==> src/rtl/unary_add_n_w.sv <==
// -----------------------------------------------------------------------------
// unary_add_n_w
//
// Purpose:
//   Parametrised unary-stream accumulator. In the read phase it counts the
//   '1' lanes of din every enabled cycle into a CNT_W-bit counter. On overflow
//   the counter either wraps or clamps at MAX. In the write phase it replays
//   the stored total as a unary pulse train on dout, one pulse per enabled
//   cycle. done marks the last pulse. ovf is a sticky overflow flag that is
//   cleared when a train completes.
//
// Parameters:
//   N_IN      number of unary input lanes (>= 1)
//   CNT_W     accumulator width, MAX = 2**CNT_W - 1
//   SATURATE  0: wrap modulo 2**CNT_W, 1: clamp at MAX
//
// Ports:
//   clk            in   1      rising-edge clock for all state
//   rst_n          in   1      synchronous active-low reset, overrides en
//   en             in   1      cycle enable, 0 holds state (done forced 0)
//   read_or_write  in   1      0 = accumulate din, 1 = replay count on dout
//   din            in   N_IN   unary input lanes, sampled in read phase only
//   dout           out  1      registered unary output pulse
//   C              out  1      registered per-cycle overflow flag (not sticky)
//   ovf            out  1      sticky overflow, cleared at end of a train
//   done           out  1      one-cycle pulse on the last dout pulse
//   cnt_out        out  CNT_W  current count register
//   empty          out  1      combinational, cnt_out == 0
// -----------------------------------------------------------------------------
module unary_add_n_w #(
  parameter int N_IN     = 2,
  parameter int CNT_W    = 3,
  parameter bit SATURATE = 1'b0
) (
  input  logic             clk,
  input  logic             rst_n,
  input  logic             en,
  input  logic             read_or_write,
  input  logic [N_IN-1:0]  din,
  output logic             dout,
  output logic             C,
  output logic             ovf,
  output logic             done,
  output logic [CNT_W-1:0] cnt_out,
  output logic             empty
);

  // Width of the lane popcount: values 0..N_IN.
  localparam int PC_W  = $clog2(N_IN + 1);
  // The sum is one bit wider than the wider operand, so the carry is never lost.
  localparam int SUM_W = ((CNT_W > PC_W) ? CNT_W : PC_W) + 1;

  localparam logic [SUM_W-1:0] MAX_S   = {{(SUM_W-CNT_W){1'b0}}, {CNT_W{1'b1}}};
  localparam logic [CNT_W-1:0] MAX_C   = {CNT_W{1'b1}};
  localparam logic [CNT_W-1:0] ONE_C   = CNT_W'(1);
  localparam logic [CNT_W-1:0] ZERO_C  = '0;

  // ---------------------------------------------------------------------------
  // State registers
  // ---------------------------------------------------------------------------
  logic [CNT_W-1:0] count_q, count_d;
  logic             dout_q,  dout_d;
  logic             c_q,     c_d;
  logic             ovf_q,   ovf_d;
  logic             done_q,  done_d;

  // ---------------------------------------------------------------------------
  // Read-phase datapath: popcount and widened sum
  // ---------------------------------------------------------------------------
  logic [PC_W-1:0]  pc;
  logic [SUM_W-1:0] sum;
  logic             overflow;

  always_comb begin
    pc = '0;
    for (int i = 0; i < N_IN; i++) begin
      pc = pc + PC_W'(din[i]);
    end
  end

  assign sum      = SUM_W'(count_q) + SUM_W'(pc);
  assign overflow = (sum > MAX_S);

  // ---------------------------------------------------------------------------
  // Next-state logic
  // ---------------------------------------------------------------------------
  always_comb begin
    // NOTE: every next-state signal gets a hold default first. This means no
    // branch can leave one unassigned and infer a latch.
    count_d = count_q;
    dout_d  = dout_q;
    c_d     = c_q;
    ovf_d   = ovf_q;
    done_d  = 1'b0;            // done is a pulse and is never stretched by en=0

    if (en) begin
      if (!read_or_write) begin
        // Accumulate. The output pulse train stops at once on a switch to read.
        dout_d = 1'b0;
        c_d    = overflow;
        ovf_d  = ovf_q | overflow;
        if (SATURATE && overflow) begin
          count_d = MAX_C;
        end else begin
          count_d = sum[CNT_W-1:0];  // truncation is the modulo-2**CNT_W wrap
        end
      end else begin
        // Replay. The count stops at zero instead of underflowing.
        c_d = 1'b0;
        if (count_q != ZERO_C) begin
          dout_d  = 1'b1;
          count_d = count_q - ONE_C;
          done_d  = (count_q == ONE_C);
          // A finished train clears the sticky overflow of its load.
          if (count_q == ONE_C) begin
            ovf_d = 1'b0;
          end
        end else begin
          dout_d = 1'b0;
        end
      end
    end
  end

  // ---------------------------------------------------------------------------
  // Registers
  // ---------------------------------------------------------------------------
  // NOTE: the reset is sampled only on the clock edge, so it sits inside the
  // clocked branch and not in the sensitivity list. A reset pulse between
  // edges has no effect.
  always_ff @(posedge clk) begin
    if (!rst_n) begin
      count_q <= '0;
      dout_q  <= 1'b0;
      c_q     <= 1'b0;
      ovf_q   <= 1'b0;
      done_q  <= 1'b0;
    end else begin
      // NOTE: use non-blocking assignments for all state. Every register then
      // samples the pre-edge values, whatever the statement order.
      count_q <= count_d;
      dout_q  <= dout_d;
      c_q     <= c_d;
      ovf_q   <= ovf_d;
      done_q  <= done_d;
    end
  end

  // ---------------------------------------------------------------------------
  // Outputs
  // ---------------------------------------------------------------------------
  assign cnt_out = count_q;
  assign dout    = dout_q;
  assign C       = c_q;
  assign ovf     = ovf_q;
  assign done    = done_q;
  assign empty   = (count_q == ZERO_C);

endmodule

==> config.mk <==
export PLATFORM = asap7
export DESIGN_NAME = unary_add_n_w
export DESIGN_NICKNAME = d
export VERILOG_FILES = /design/src/rtl/unary_add_n_w.sv
export SDC_FILE = /design/constraint.sdc
export NUM_CORES = 1
export LEC_CHECK = 0
export BUFFER_PORTS_ARGS = -buffer_cell BUFx2_ASAP7_75t_R
export CAP_MARGIN = 20
export CORE_AREA = 3 3 7.1 7.3
export CORNER = TC
export CTS_CLUSTER_SIZE = 20
export DETAILED_ROUTE_END_ITERATION = 12
export DIE_AREA = 0 0 10.1 10.3
export PLACE_DENSITY_LB_ADDON = 0.3
export SYNTH_ARGS = -nofsm -noshare
export SYNTH_HDL_FRONTEND = slang
export SYNTH_SLANG_ARGS = --single-unit
export TNS_END_PERCENT = 5
==> constraint.sdc <==
# times in ps, capacitances in fF
create_clock -name clk -period 255 [get_ports clk]
set_input_delay 25.5 -clock clk [delete_from_list [all_inputs] [get_ports clk]]
set_output_delay 25.5 -clock clk [all_outputs]
set_load 2 [all_outputs]
==> impl_metrics.py, run 1 <==
metrics = {
    "sta": {
        "hold_viol_final": 0,
        "fin_setup_tns_ps": 0,
        "finalSetupViolCount": 0,
        "max_slew.worst_pin.slew_ps": 61.4,
        "min_period_over_period_pct": 87.8,
        "rsz0062_at_grt": "false",
        "max_clock_freq_mhz": 4470,
        "fin_ws_ps": 31.1,
        "fin_skew_ps": 1.85,
        "timing.final.crit_period_ps": 224,
        "max_slew_margin_pct": 80.8,
        "drv_slew": 0,
    },
    "logic_synthesis": {
        "synthTopCellsByArea": "DFFHQNx1 35%, OA21x2 14%, AND3x1 9.0%, INVx1 6.8%, AND5x2 5.0%",
        "synth_top_cell_by_area": "DFFHQNx1",
        "syn_avg_cell_area_um2": 0.126,
        "synth_nets": 53,
        "synth_area_um2": 5.82,
        "synth_cells": 46,
        "synth_top_cell_area_share_pct": 35.1,
        "synth-seq-cells": 7,
        "synth_cell_type_count": 16,
        "ys_seq_area_share_pct": 35.1,
        "synth_warnings": 1,
    },
    "routing": {
        "vias_per_cell": 4.55,
        "drt_pass1_iterations": 2,
        "postRouteAntennaNets": 0,
        "drc": 0,
        "wl_um": 124,
        "wl_per_cell_um": 1.36,
        "drt_iter0_markers": 11,
        "via_count": 414,
    },
    "clocking": {
        "post-cts-setup-buffer-count": 0,
        "htree_levels": 1,
        "clock-sinks": 7,
        "cts_resized": 0,
        "worstSkewPairLatency_ps": 37,
        "cts_tree": "done",
        "clockRootBuffer": "BUFx2",
        "path_clk_slew_ps": 15,
        "clockBufferDepth": 2,
        "cts_made_buffers": 3,
        "cts-hold-fix-buffers": 0,
    },
    "placed_design": {
        "pre_cts_slack_ps": 29.8,
        "placed_cells": 87,
        "io_buffers": 13,
        "place.gp.congestion": 0.482,
        "dp_hpwl_um": 102,
    },
    "floorplanning": {
        "row_count": 15,
        "die_h_um": 10.3,
        "die-area_um2": 104,
        "pin_count": 14,
        "die_w_um": 10.1,
        "initial_core_util_pct": 35.5,
        "coreArea_um2": 16.4,
    },
    "critical_path": {
        "crit_slowest_cell": "DFFHQNx1",
        "timing.rr.start": "cnt_out[0]$_SDFFE_PN0P_",
        "reg2reg_slack_ps": 31,
        "worstReg2RegEnd": "cnt_out[2]$_SDFFE_PN0P_",
        "slowest_delay_ps": 69,
        "path_cells": "INVx3, FAx1, NOR3x1, OA21x2, NOR2x1, OA21x2",
        "startpoint_type": "flip-flop",
        "crit_fanout": 4,
        "crit_type": "flip-flop to flip-flop",
        "crit_required_ps": 280,
        "arrival_ps": 249,
        "cp_num_cells": 6,
        "cp-end-kind": "flip-flop",
        "crit_family": "flip-flops",
        "worst-path-buf-inv": 1,
        "rr_worst_depth": 6,
        "cpMostUsedCell": "OA21x2",
    },
    "pwr": {
        "p_leak_uw": 0.00641,
        "max-vdd-ir-drop_v": 0.00241,
        "power.density_nw_per_um2": 10300,
    },
    "layout": {
        "drive_above_1_share_pct": 50.8,
        "nNetsFinal": 69,
        "layout_common_cells": "17 x BUFx2, 9 x INVx1, 8 x OA21x2",
        "syn2layout_area_growth_pct": 31.3,
        "final_common_cell": "BUFx2",
        "antenna_cells": 0,
        "instances_no_fill": 91,
    },
    "worst_hold_path": {
        "worstHoldPathType": "input pin to flip-flop",
        "hold_start": "rst_n",
        "whs_endpoint": "dout$_SDFFE_PN0P_",
        "holdPathStages": 2,
    },
    "global_routing": {
        "grt_overflow": 0,
        "grt_max_degree": 12,
        "grt_pass1_vias": 405,
        "grtUsageTotal_pct": 1.55,
        "grt_pass1_wl_um": 193,
    },
    "outcome": {
        "status": "finished clean",
    },
    "run": {
        "drv_cap": 0,
    },
}
cell families after synthesis:
| kind of cell | Yosys count | share of synthesized area [%] |
|---|---|---|
| flip-flops | 7 | 35.1 |
| AND/OR/NAND/NOR | 13 | 24.3 |
| buffers and inverters | 13 | 14.5 |
| adder cells (fa/ha/maj) | 1 | 3.51 |
| AO/OA/AOI/OAI | 12 | 22.6 |
worst max-delay path by stage:
stage	startpoint	end	slack [ps]
after floorplan	cnt_out[0]$_SDFFE_PN0P_	cnt_out[2]$_SDFFE_PN0P_	20
after global placement	cnt_out[0]$_SDFFE_PN0P_	cnt_out[2]$_SDFFE_PN0P_	32
after detailed placement	cnt_out[0]$_SDFFE_PN0P_	cnt_out[2]$_SDFFE_PN0P_	30
after CTS	cnt_out[0]$_SDFFE_PN0P_	cnt_out[2]$_SDFFE_PN0P_	30
after global routing	cnt_out[0]$_SDFFE_PN0P_	cnt_out[2]$_SDFFE_PN0P_	23
final	cnt_out[0]$_SDFFE_PN0P_	cnt_out[2]$_SDFFE_PN0P_	31
synthesized netlist by cell type:
cell type and number:
NOR3x1 1, OA21x2 8, AND2x2 1, OAI21x1 1, DFFHQNx1 7, BUFx6f 2, OA211x2 2, BUFx3 1
AND3x1 6, INVx3 1, OAI22x1 1, NOR2x1 3, INVx1 9, FAx1 1, AND5x2 1, NAND2x1 1
sequential cells by signal, summed over array words and instances (netlist names):
register  cells
done          1
cnt_out       3
ovf           1
C             1
dout          1
where the power goes:
part / total (µW) / internal (µW) / switching, µW / leakage [µW]
Sequential: 35.3 / 34.0 / 1.32 / 0.00154
Combinational: 15.6 / 7.58 / 8.05 / 0.00459
Clock: 27.6 / 15.8 / 11.8 / 0.000273
Total: 78.5 / 57.3 / 21.2 / 0.00641
metrics by stage:
step	hold WS [ps]	util (%)	power (µW)	area (µm²)
final	16.2	46.6	78.5	7.64
after global routing	15.3	46.6	81.1	7.64
after CTS	15.5	46.6	79.3	7.64
after detailed placement	57.2	44.8	52.1	7.35
after global placement	57.6	44.8	52.1	7.35
after floorplan	28.6	-	49.3	5.82
metal layers:
layer	vias up	track usage [%]	wire [µm]
M3	21	1.96	43
M1	177	-	-
M5	0	1.82	16
M4	11	1.53	22
M6	0	0	0
M2	205	2.68	43
M7	-	0	0
layout make-up:
cell class | count | area, µm²
fill | 94 | 8.76
multi-input combinational | 26 | 2.93
sequential | 7 | 2.04
timing repair buffer | 14 | 1.04
tap | 30 | 0.875
inverter | 10 | 0.467
clock buffer | 4 | 0.292
worst register-to-register path: cells and delay by family (launching register included):
family	cells	stage delay (ps)
simple gates	2	41
buf+inv	1	18
flops	1	69
fa+ha+maj	1	34
compound gates	2	51
Power figures use the tool's default switching activity.
==> run 2: changes to the inputs <==
--- a/config.mk
+++ b/config.mk
@@ -13,6 +13,7 @@
 export DETAILED_ROUTE_END_ITERATION = 12
 export DIE_AREA = 0 0 10.1 10.3
 export PLACE_DENSITY_LB_ADDON = 0.3
+export RECOVER_POWER = 50
 export SYNTH_ARGS = -nofsm -noshare
 export SYNTH_HDL_FRONTEND = slang
 export SYNTH_SLANG_ARGS = --single-unit
==> run 2 against run 1 <==
Combinational power barely moved. Clock power barely moved. Flip-flop and latch count did not move. Non-clock buffer count did not move. Highest routed layer unchanged. Sequential power barely moved. Global-route usage did not move. Clock skew barely moved. Wire length did not move. Critical endpoint unchanged. Worst hold slack barely moved.
==> impl_metrics.py, run 2 (synthesized netlist as in run 1, its figures left out) <==
metrics = {
    "floorplanning": {
        "die_h_um": 10.3,
        "initial_core_util_pct": 35.5,
        "row_count": 15,
        "die-area_um2": 104,
        "coreArea_um2": 16.4,
        "die_w_um": 10.1,
        "pin_count": 14,
    },
    "layout": {
        "nNetsFinal": 69,
        "fillCellCount": 94,
        "final_common_cell": "BUFx2",
        "antenna_cells": 0,
        "final_util_pct": 46.4,
        "layout_common_cells": "17 x BUFx2, 10 x INVx1, 8 x OA21x2",
        "syn2layout_area_growth_pct": 30.8,
        "drive_above_1_share_pct": 49.2,
        "largest_register_ffs": 3,
    },
    "pwr": {
        "p_leak_uw": 0.00634,
        "power.density_nw_per_um2": 10300,
        "max-vdd-ir-drop_v": 0.00240,
        "total_power_uw": 78.2,
    },
    "clocking": {
        "clock-sinks": 7,
        "htree_levels": 1,
        "post-cts-setup-buffer-count": 0,
        "cts_resized": 0,
        "worstSkewPairLatency_ps": 37,
        "path_clk_slew_ps": 15,
        "clockRootBuffer": "BUFx2",
        "cts_made_buffers": 3,
        "cts_tree": "done",
        "cts-hold-fix-buffers": 0,
        "clockBufferDepth": 2,
    },
    "critical_path": {
        "arrival_ps": 259,
        "crit_type": "flip-flop to flip-flop",
        "crit_fanout": 4,
        "cp-end-kind": "flip-flop",
        "crit_required_ps": 280,
        "startpoint_type": "flip-flop",
    },
    "routing": {
        "drc": 0,
        "wl_um": 124,
        "route.m3.wl_um": 43,
        "drt_iter0_markers": 11,
        "drt_pass1_iterations": 2,
        "vias_per_cell": 4.55,
        "via_count": 414,
        "route.m4.wl_um": 22,
        "wirelength_m2_um": 43,
        "highest_layer": "M5",
        "wl_per_cell_um": 1.36,
        "postRouteAntennaNets": 0,
    },
    "run": {
        "drv_cap": 0,
    },
    "sta": {
        "max_slew_margin_pct": 80.8,
        "drv_slew": 0,
        "hold_viol_final": 0,
        "finalSetupViolCount": 0,
        "min_period_over_period_pct": 91.7,
        "max_slew.worst_pin.slew_ps": 61.4,
        "max_clock_freq_mhz": 4280,
        "fin_skew_ps": 1.86,
        "rsz0062_at_grt": "false",
        "holdWs_ps": 16.2,
        "fin_ws_ps": 21.1,
        "fin_setup_tns_ps": 0,
        "timing.final.crit_period_ps": 234,
    },
    "global_routing": {
        "grt_overflow": 0,
        "grt_max_degree": 12,
        "grtUsageTotal_pct": 1.55,
        "grt_pass1_vias": 405,
        "grt_pass1_wl_um": 193,
    },
    "worst_hold_path": {
        "worstHoldPathType": "input pin to flip-flop",
    },
    "placed_design": {
        "place.gp.congestion": 0.482,
        "io_buffers": 13,
        "dp_hpwl_um": 102,
        "pre_cts_slack_ps": 29.8,
    },
    "outcome": {
        "status": "finished clean",
    },
}
## run 2: report_power, final
group	switching [µW]	leakage, µW	total (µW)	internal [µW]
logic	8.05	0.00452	15.5	7.49
registers	1.15	0.00154	35.1	34.0
clock network	11.8	0.000273	27.6	15.8
## run 2: path summary, 6_finish.rpt
check                           from                 endpoint  slack [ps]  cells after the start
max          cnt_out[0]$_SDFFE_PN0P_  cnt_out[2]$_SDFFE_PN0P_          21                      6
min                            rst_n        dout$_SDFFE_PN0P_          16                      2
max reg2reg  cnt_out[0]$_SDFFE_PN0P_  cnt_out[2]$_SDFFE_PN0P_          21                      6
min reg2reg           C$_SDFFE_PN0P_           C$_SDFFE_PN0P_          72                      2
## run 2: area by class of cell
| class | instances | area [µm²] | share of cell area (%) |
|---|---|---|---|
| inverters | 10 | 0.437 | 5.75 |
| flip-flops and latches | 7 | 2.04 | 26.8 |
| well taps | 30 | 0.875 | 11.5 |
| multi-input cells | 26 | 2.93 | 38.5 |
| clock buffers | 4 | 0.292 | 3.83 |
| repair buffers | 14 | 1.04 | 13.6 |
## run 2: metal layers
metal / track usage, % / up-vias
M1: - / 177
M2: 2.68 / 205
M3: 1.96 / 21
M4: 1.53 / 11
M5: 1.82 / 0
M6: 0 / 0
M7: 0 / -
## run 2: worst max-delay path, cell delays in order, from the launching register on
cell and delay (ps):
DFFHQNx1 64, INVx1 27, FAx1 38, NOR3x1 32
OA21x2 29, NOR2x1 9, OA21x2 22
## run 2: metrics by stage
stage | area [µm²] | cells
after global routing | 7.61 | 91
after global placement | 7.35 | 87
final | 7.61 | 91
after CTS | 7.64 | 91
after floorplan | 5.82 | 46
after detailed placement | 7.35 | 87
==> run 3: changes to the inputs <==
--- a/config.mk
+++ b/config.mk
@@ -5,13 +5,14 @@
 export SDC_FILE = /design/constraint.sdc
 export NUM_CORES = 1
 export LEC_CHECK = 0
+export ABC_AREA = 1
 export BUFFER_PORTS_ARGS = -buffer_cell BUFx2_ASAP7_75t_R
 export CAP_MARGIN = 20
-export CORE_AREA = 3 3 7.1 7.3
+export CORE_AREA = 1 1 5.1 5.3
 export CORNER = TC
 export CTS_CLUSTER_SIZE = 20
 export DETAILED_ROUTE_END_ITERATION = 12
-export DIE_AREA = 0 0 10.1 10.3
+export DIE_AREA = 0 0 6.1 6.3
 export PLACE_DENSITY_LB_ADDON = 0.3
 export RECOVER_POWER = 50
 export SYNTH_ARGS = -nofsm -noshare
==> run 3 against run 2 <==
Fmax rose by 7.9%. Register-to-register slack improved by 23 ps. Largest power group unchanged. Clock-buffer cell count is the same.
==> impl_metrics.py, run 3 <==
metrics = {
    "routing": {
        "wirelength_m2_um": 43,
        "postRouteAntennaNets": 0,
        "wl_um": 116,
        "drc": 0,
        "drt_pass1_iterations": 2,
        "route.m4.wl_um": 9,
        "vias_per_cell": 4.89,
        "drt_iter0_markers": 9,
        "route.m3.wl_um": 52,
        "wl_per_cell_um": 1.14,
        "via_count": 499,
    },
    "logic_synthesis": {
        "synth_ff_type": "DFFHQNx1",
        "synth-async-reset-ratio_pct": 0,
        "ys_seq_area_share_pct": 29.0,
        "synth_warnings": 1,
        "synth_top_cell_area_share_pct": 29.0,
        "synth_cell_type_count": 21,
        "syn_avg_cell_area_um2": 0.124,
        "synth_cells": 57,
        "synth_nets": 64,
        "synth_top_cell_by_area": "DFFHQNx1",
        "synthTopCellsByArea": "DFFHQNx1 29%, NOR2x1 8.7%, OAI21x1 8.3%, AOI21x1 6.6%, NAND2x2 6.2%",
        "synth-seq-cells": 7,
        "yosys-top-cells-count": "7 x DFFHQNx1, 7 x INVx1, 7 x NOR2x1, 5 x OAI21x1, 4 x AOI21x1",
        "synth_area_um2": 7.04,
    },
    "global_routing": {
        "grtUsageTotal_pct": 4.35,
        "grt_pass1_vias": 478,
        "grt_pass1_wl_um": 200,
        "grt_max_degree": 9,
        "grt_overflow": 0,
    },
    "sta": {
        "fin_ws_ps": 38.3,
        "hold_viol_final": 0,
        "fin_skew_ps": 2.16,
        "max_slew_margin_pct": 69.6,
        "max_slew.worst_pin.slew_ps": 97.1,
        "max_clock_freq_mhz": 4610,
        "holdWs_ps": 14.2,
        "timing.final.crit_period_ps": 217,
        "min_period_over_period_pct": 85.0,
        "drv_slew": 0,
        "rsz0062_at_grt": "false",
        "fin_setup_tns_ps": 0,
        "finalSetupViolCount": 0,
    },
    "floorplanning": {
        "coreArea_um2": 16.4,
        "initial_core_util_pct": 42.9,
        "die_w_um": 6.10,
        "pin_count": 14,
        "die-area_um2": 38.4,
        "row_count": 15,
        "die_h_um": 6.30,
    },
    "clocking": {
        "clock-sinks": 7,
        "clockBufferDepth": 2,
        "cts-hold-fix-buffers": 0,
        "cts_tree": "done",
        "cts_made_buffers": 3,
        "clockRootBuffer": "BUFx2",
        "worstSkewPairLatency_ps": 38,
        "cts_resized": 0,
        "htree_levels": 1,
        "path_clk_slew_ps": 16,
        "post-cts-setup-buffer-count": 0,
    },
    "layout": {
        "finalInstanceArea_um2": 8.85,
        "layout_common_cells": "18 x BUFx2, 7 x DFFHQNx1, 7 x INVx1, 7 x NOR2x1, 5 x OAI21x1",
        "instances_no_fill": 102,
        "syn2layout_area_growth_pct": 25.7,
        "fillCellCount": 103,
        "largest_register_ffs": 3,
        "nNetsFinal": 80,
        "antenna_cells": 0,
        "final_common_cell": "BUFx2",
        "drive_above_1_share_pct": 40.3,
    },
    "pwr": {
        "power.density_nw_per_um2": 11200,
        "p_leak_uw": 0.00694,
        "max-vdd-ir-drop_v": 0.00206,
    },
    "critical_path": {
        "cp-end-kind": "primary output",
        "worst-path-buf-inv": 2,
        "arrival_ps": 191,
        "path_cells": "INVx2, BUFx2",
        "crit_fanout": 8,
        "slowest_delay_ps": 92,
        "crit_required_ps": 230,
        "crit_family": "flip-flops",
        "crit_type": "flip-flop to primary output",
        "startpoint_type": "flip-flop",
        "crit_slowest_cell": "DFFHQNx1",
    },
    "placed_design": {
        "place.gp.congestion": 0.477,
        "dp_hpwl_um": 96.7,
        "io_buffers": 13,
        "placed_cells": 98,
        "place_area_um2": 8.57,
        "pre_cts_slack_ps": 39.8,
    },
    "run": {
        "drv_cap": 0,
    },
    "outcome": {
        "status": "finished clean",
    },
    "worst_hold_path": {
        "worstHoldPathType": "input pin to flip-flop",
    },
}
run 3: cell types whose count changed after synthesis, moves of 3 or more:
cell,before,now
NOR2x1,3,7
NAND2x2,0,3
AOI21x1,0,4
OA21x2,8,3
AND3x1,6,2
OAI21x1,1,5
run 3: layout make-up:
| class | count | area [µm²] | area share [%] |
|---|---|---|---|
| timing repair buffer | 14 | 1.02 | 11.5 |
| sequential | 7 | 2.04 | 23.1 |
| multi-input combinational | 37 | 4.13 | 46.6 |
| clock buffer | 4 | 0.292 | 3.29 |
| inverter | 10 | 0.496 | 5.60 |
| tap | 30 | 0.875 | 9.88 |
run 3: power breakdown:
part	leakage, µW	internal [µW]	switching (µW)	total (µW)
Clock	0.000273	15.8	13.0	28.8
Sequential	0.00155	35.8	4.00	39.8
Combinational	0.00511	12.7	18.1	30.8
run 3: per-stage QoR:
step	total power [µW]	utilization [%]
finish	99.4	54.0
floorplan	66.4	-
CTS	100	54.0
detailed placement	71.9	52.3
global placement	71.9	52.3
global route	103	54.0
run 3: worst paths after layout:
check,from,to,slack (ps),depth (start not counted)
worst max-delay path,cnt_out[1]$_SDFFE_PN0P_,cnt_out[1],38,2
worst min-delay path,rst_n,C$_SDFFE_PN0P_,14,2
worst max register to register,cnt_out[0]$_SDFFE_PN0P_,cnt_out[2]$_SDFFE_PN0P_,44,7
worst min register to register,ovf$_SDFFE_PN0P_,ovf$_SDFFE_PN0P_,68,3
run 3: kinds of logic after synthesis:
family / count (synthesis) / synth area share [%]
buffers and inverters: 13 / 12.4
adder cells (fa/ha/maj): 1 / 2.90
AO/OA/AOI/OAI: 15 / 23.8
flip-flops: 7 / 29.0
AND/OR/NAND/NOR: 21 / 31.9
run 3: layer usage:
layer,GRT usage (%),share of wire [%],vias to the layer above
M7,0,0,-
M6,0,0,0
M5,3.92,8.6,0
M4,1.72,7.8,11
M3,7.08,45,28
M2,9.02,37,251
M1,-,-,209
run 3: worst register-to-register path, stage by stage, from the launching register on:
cell and delay, ps:
DFFHQNx1 67, INVx3 13, FAx1 38, NOR2x1 32, NAND2x1 19, AOI21x1 13, OAI21x1 15, AOI21x1 10
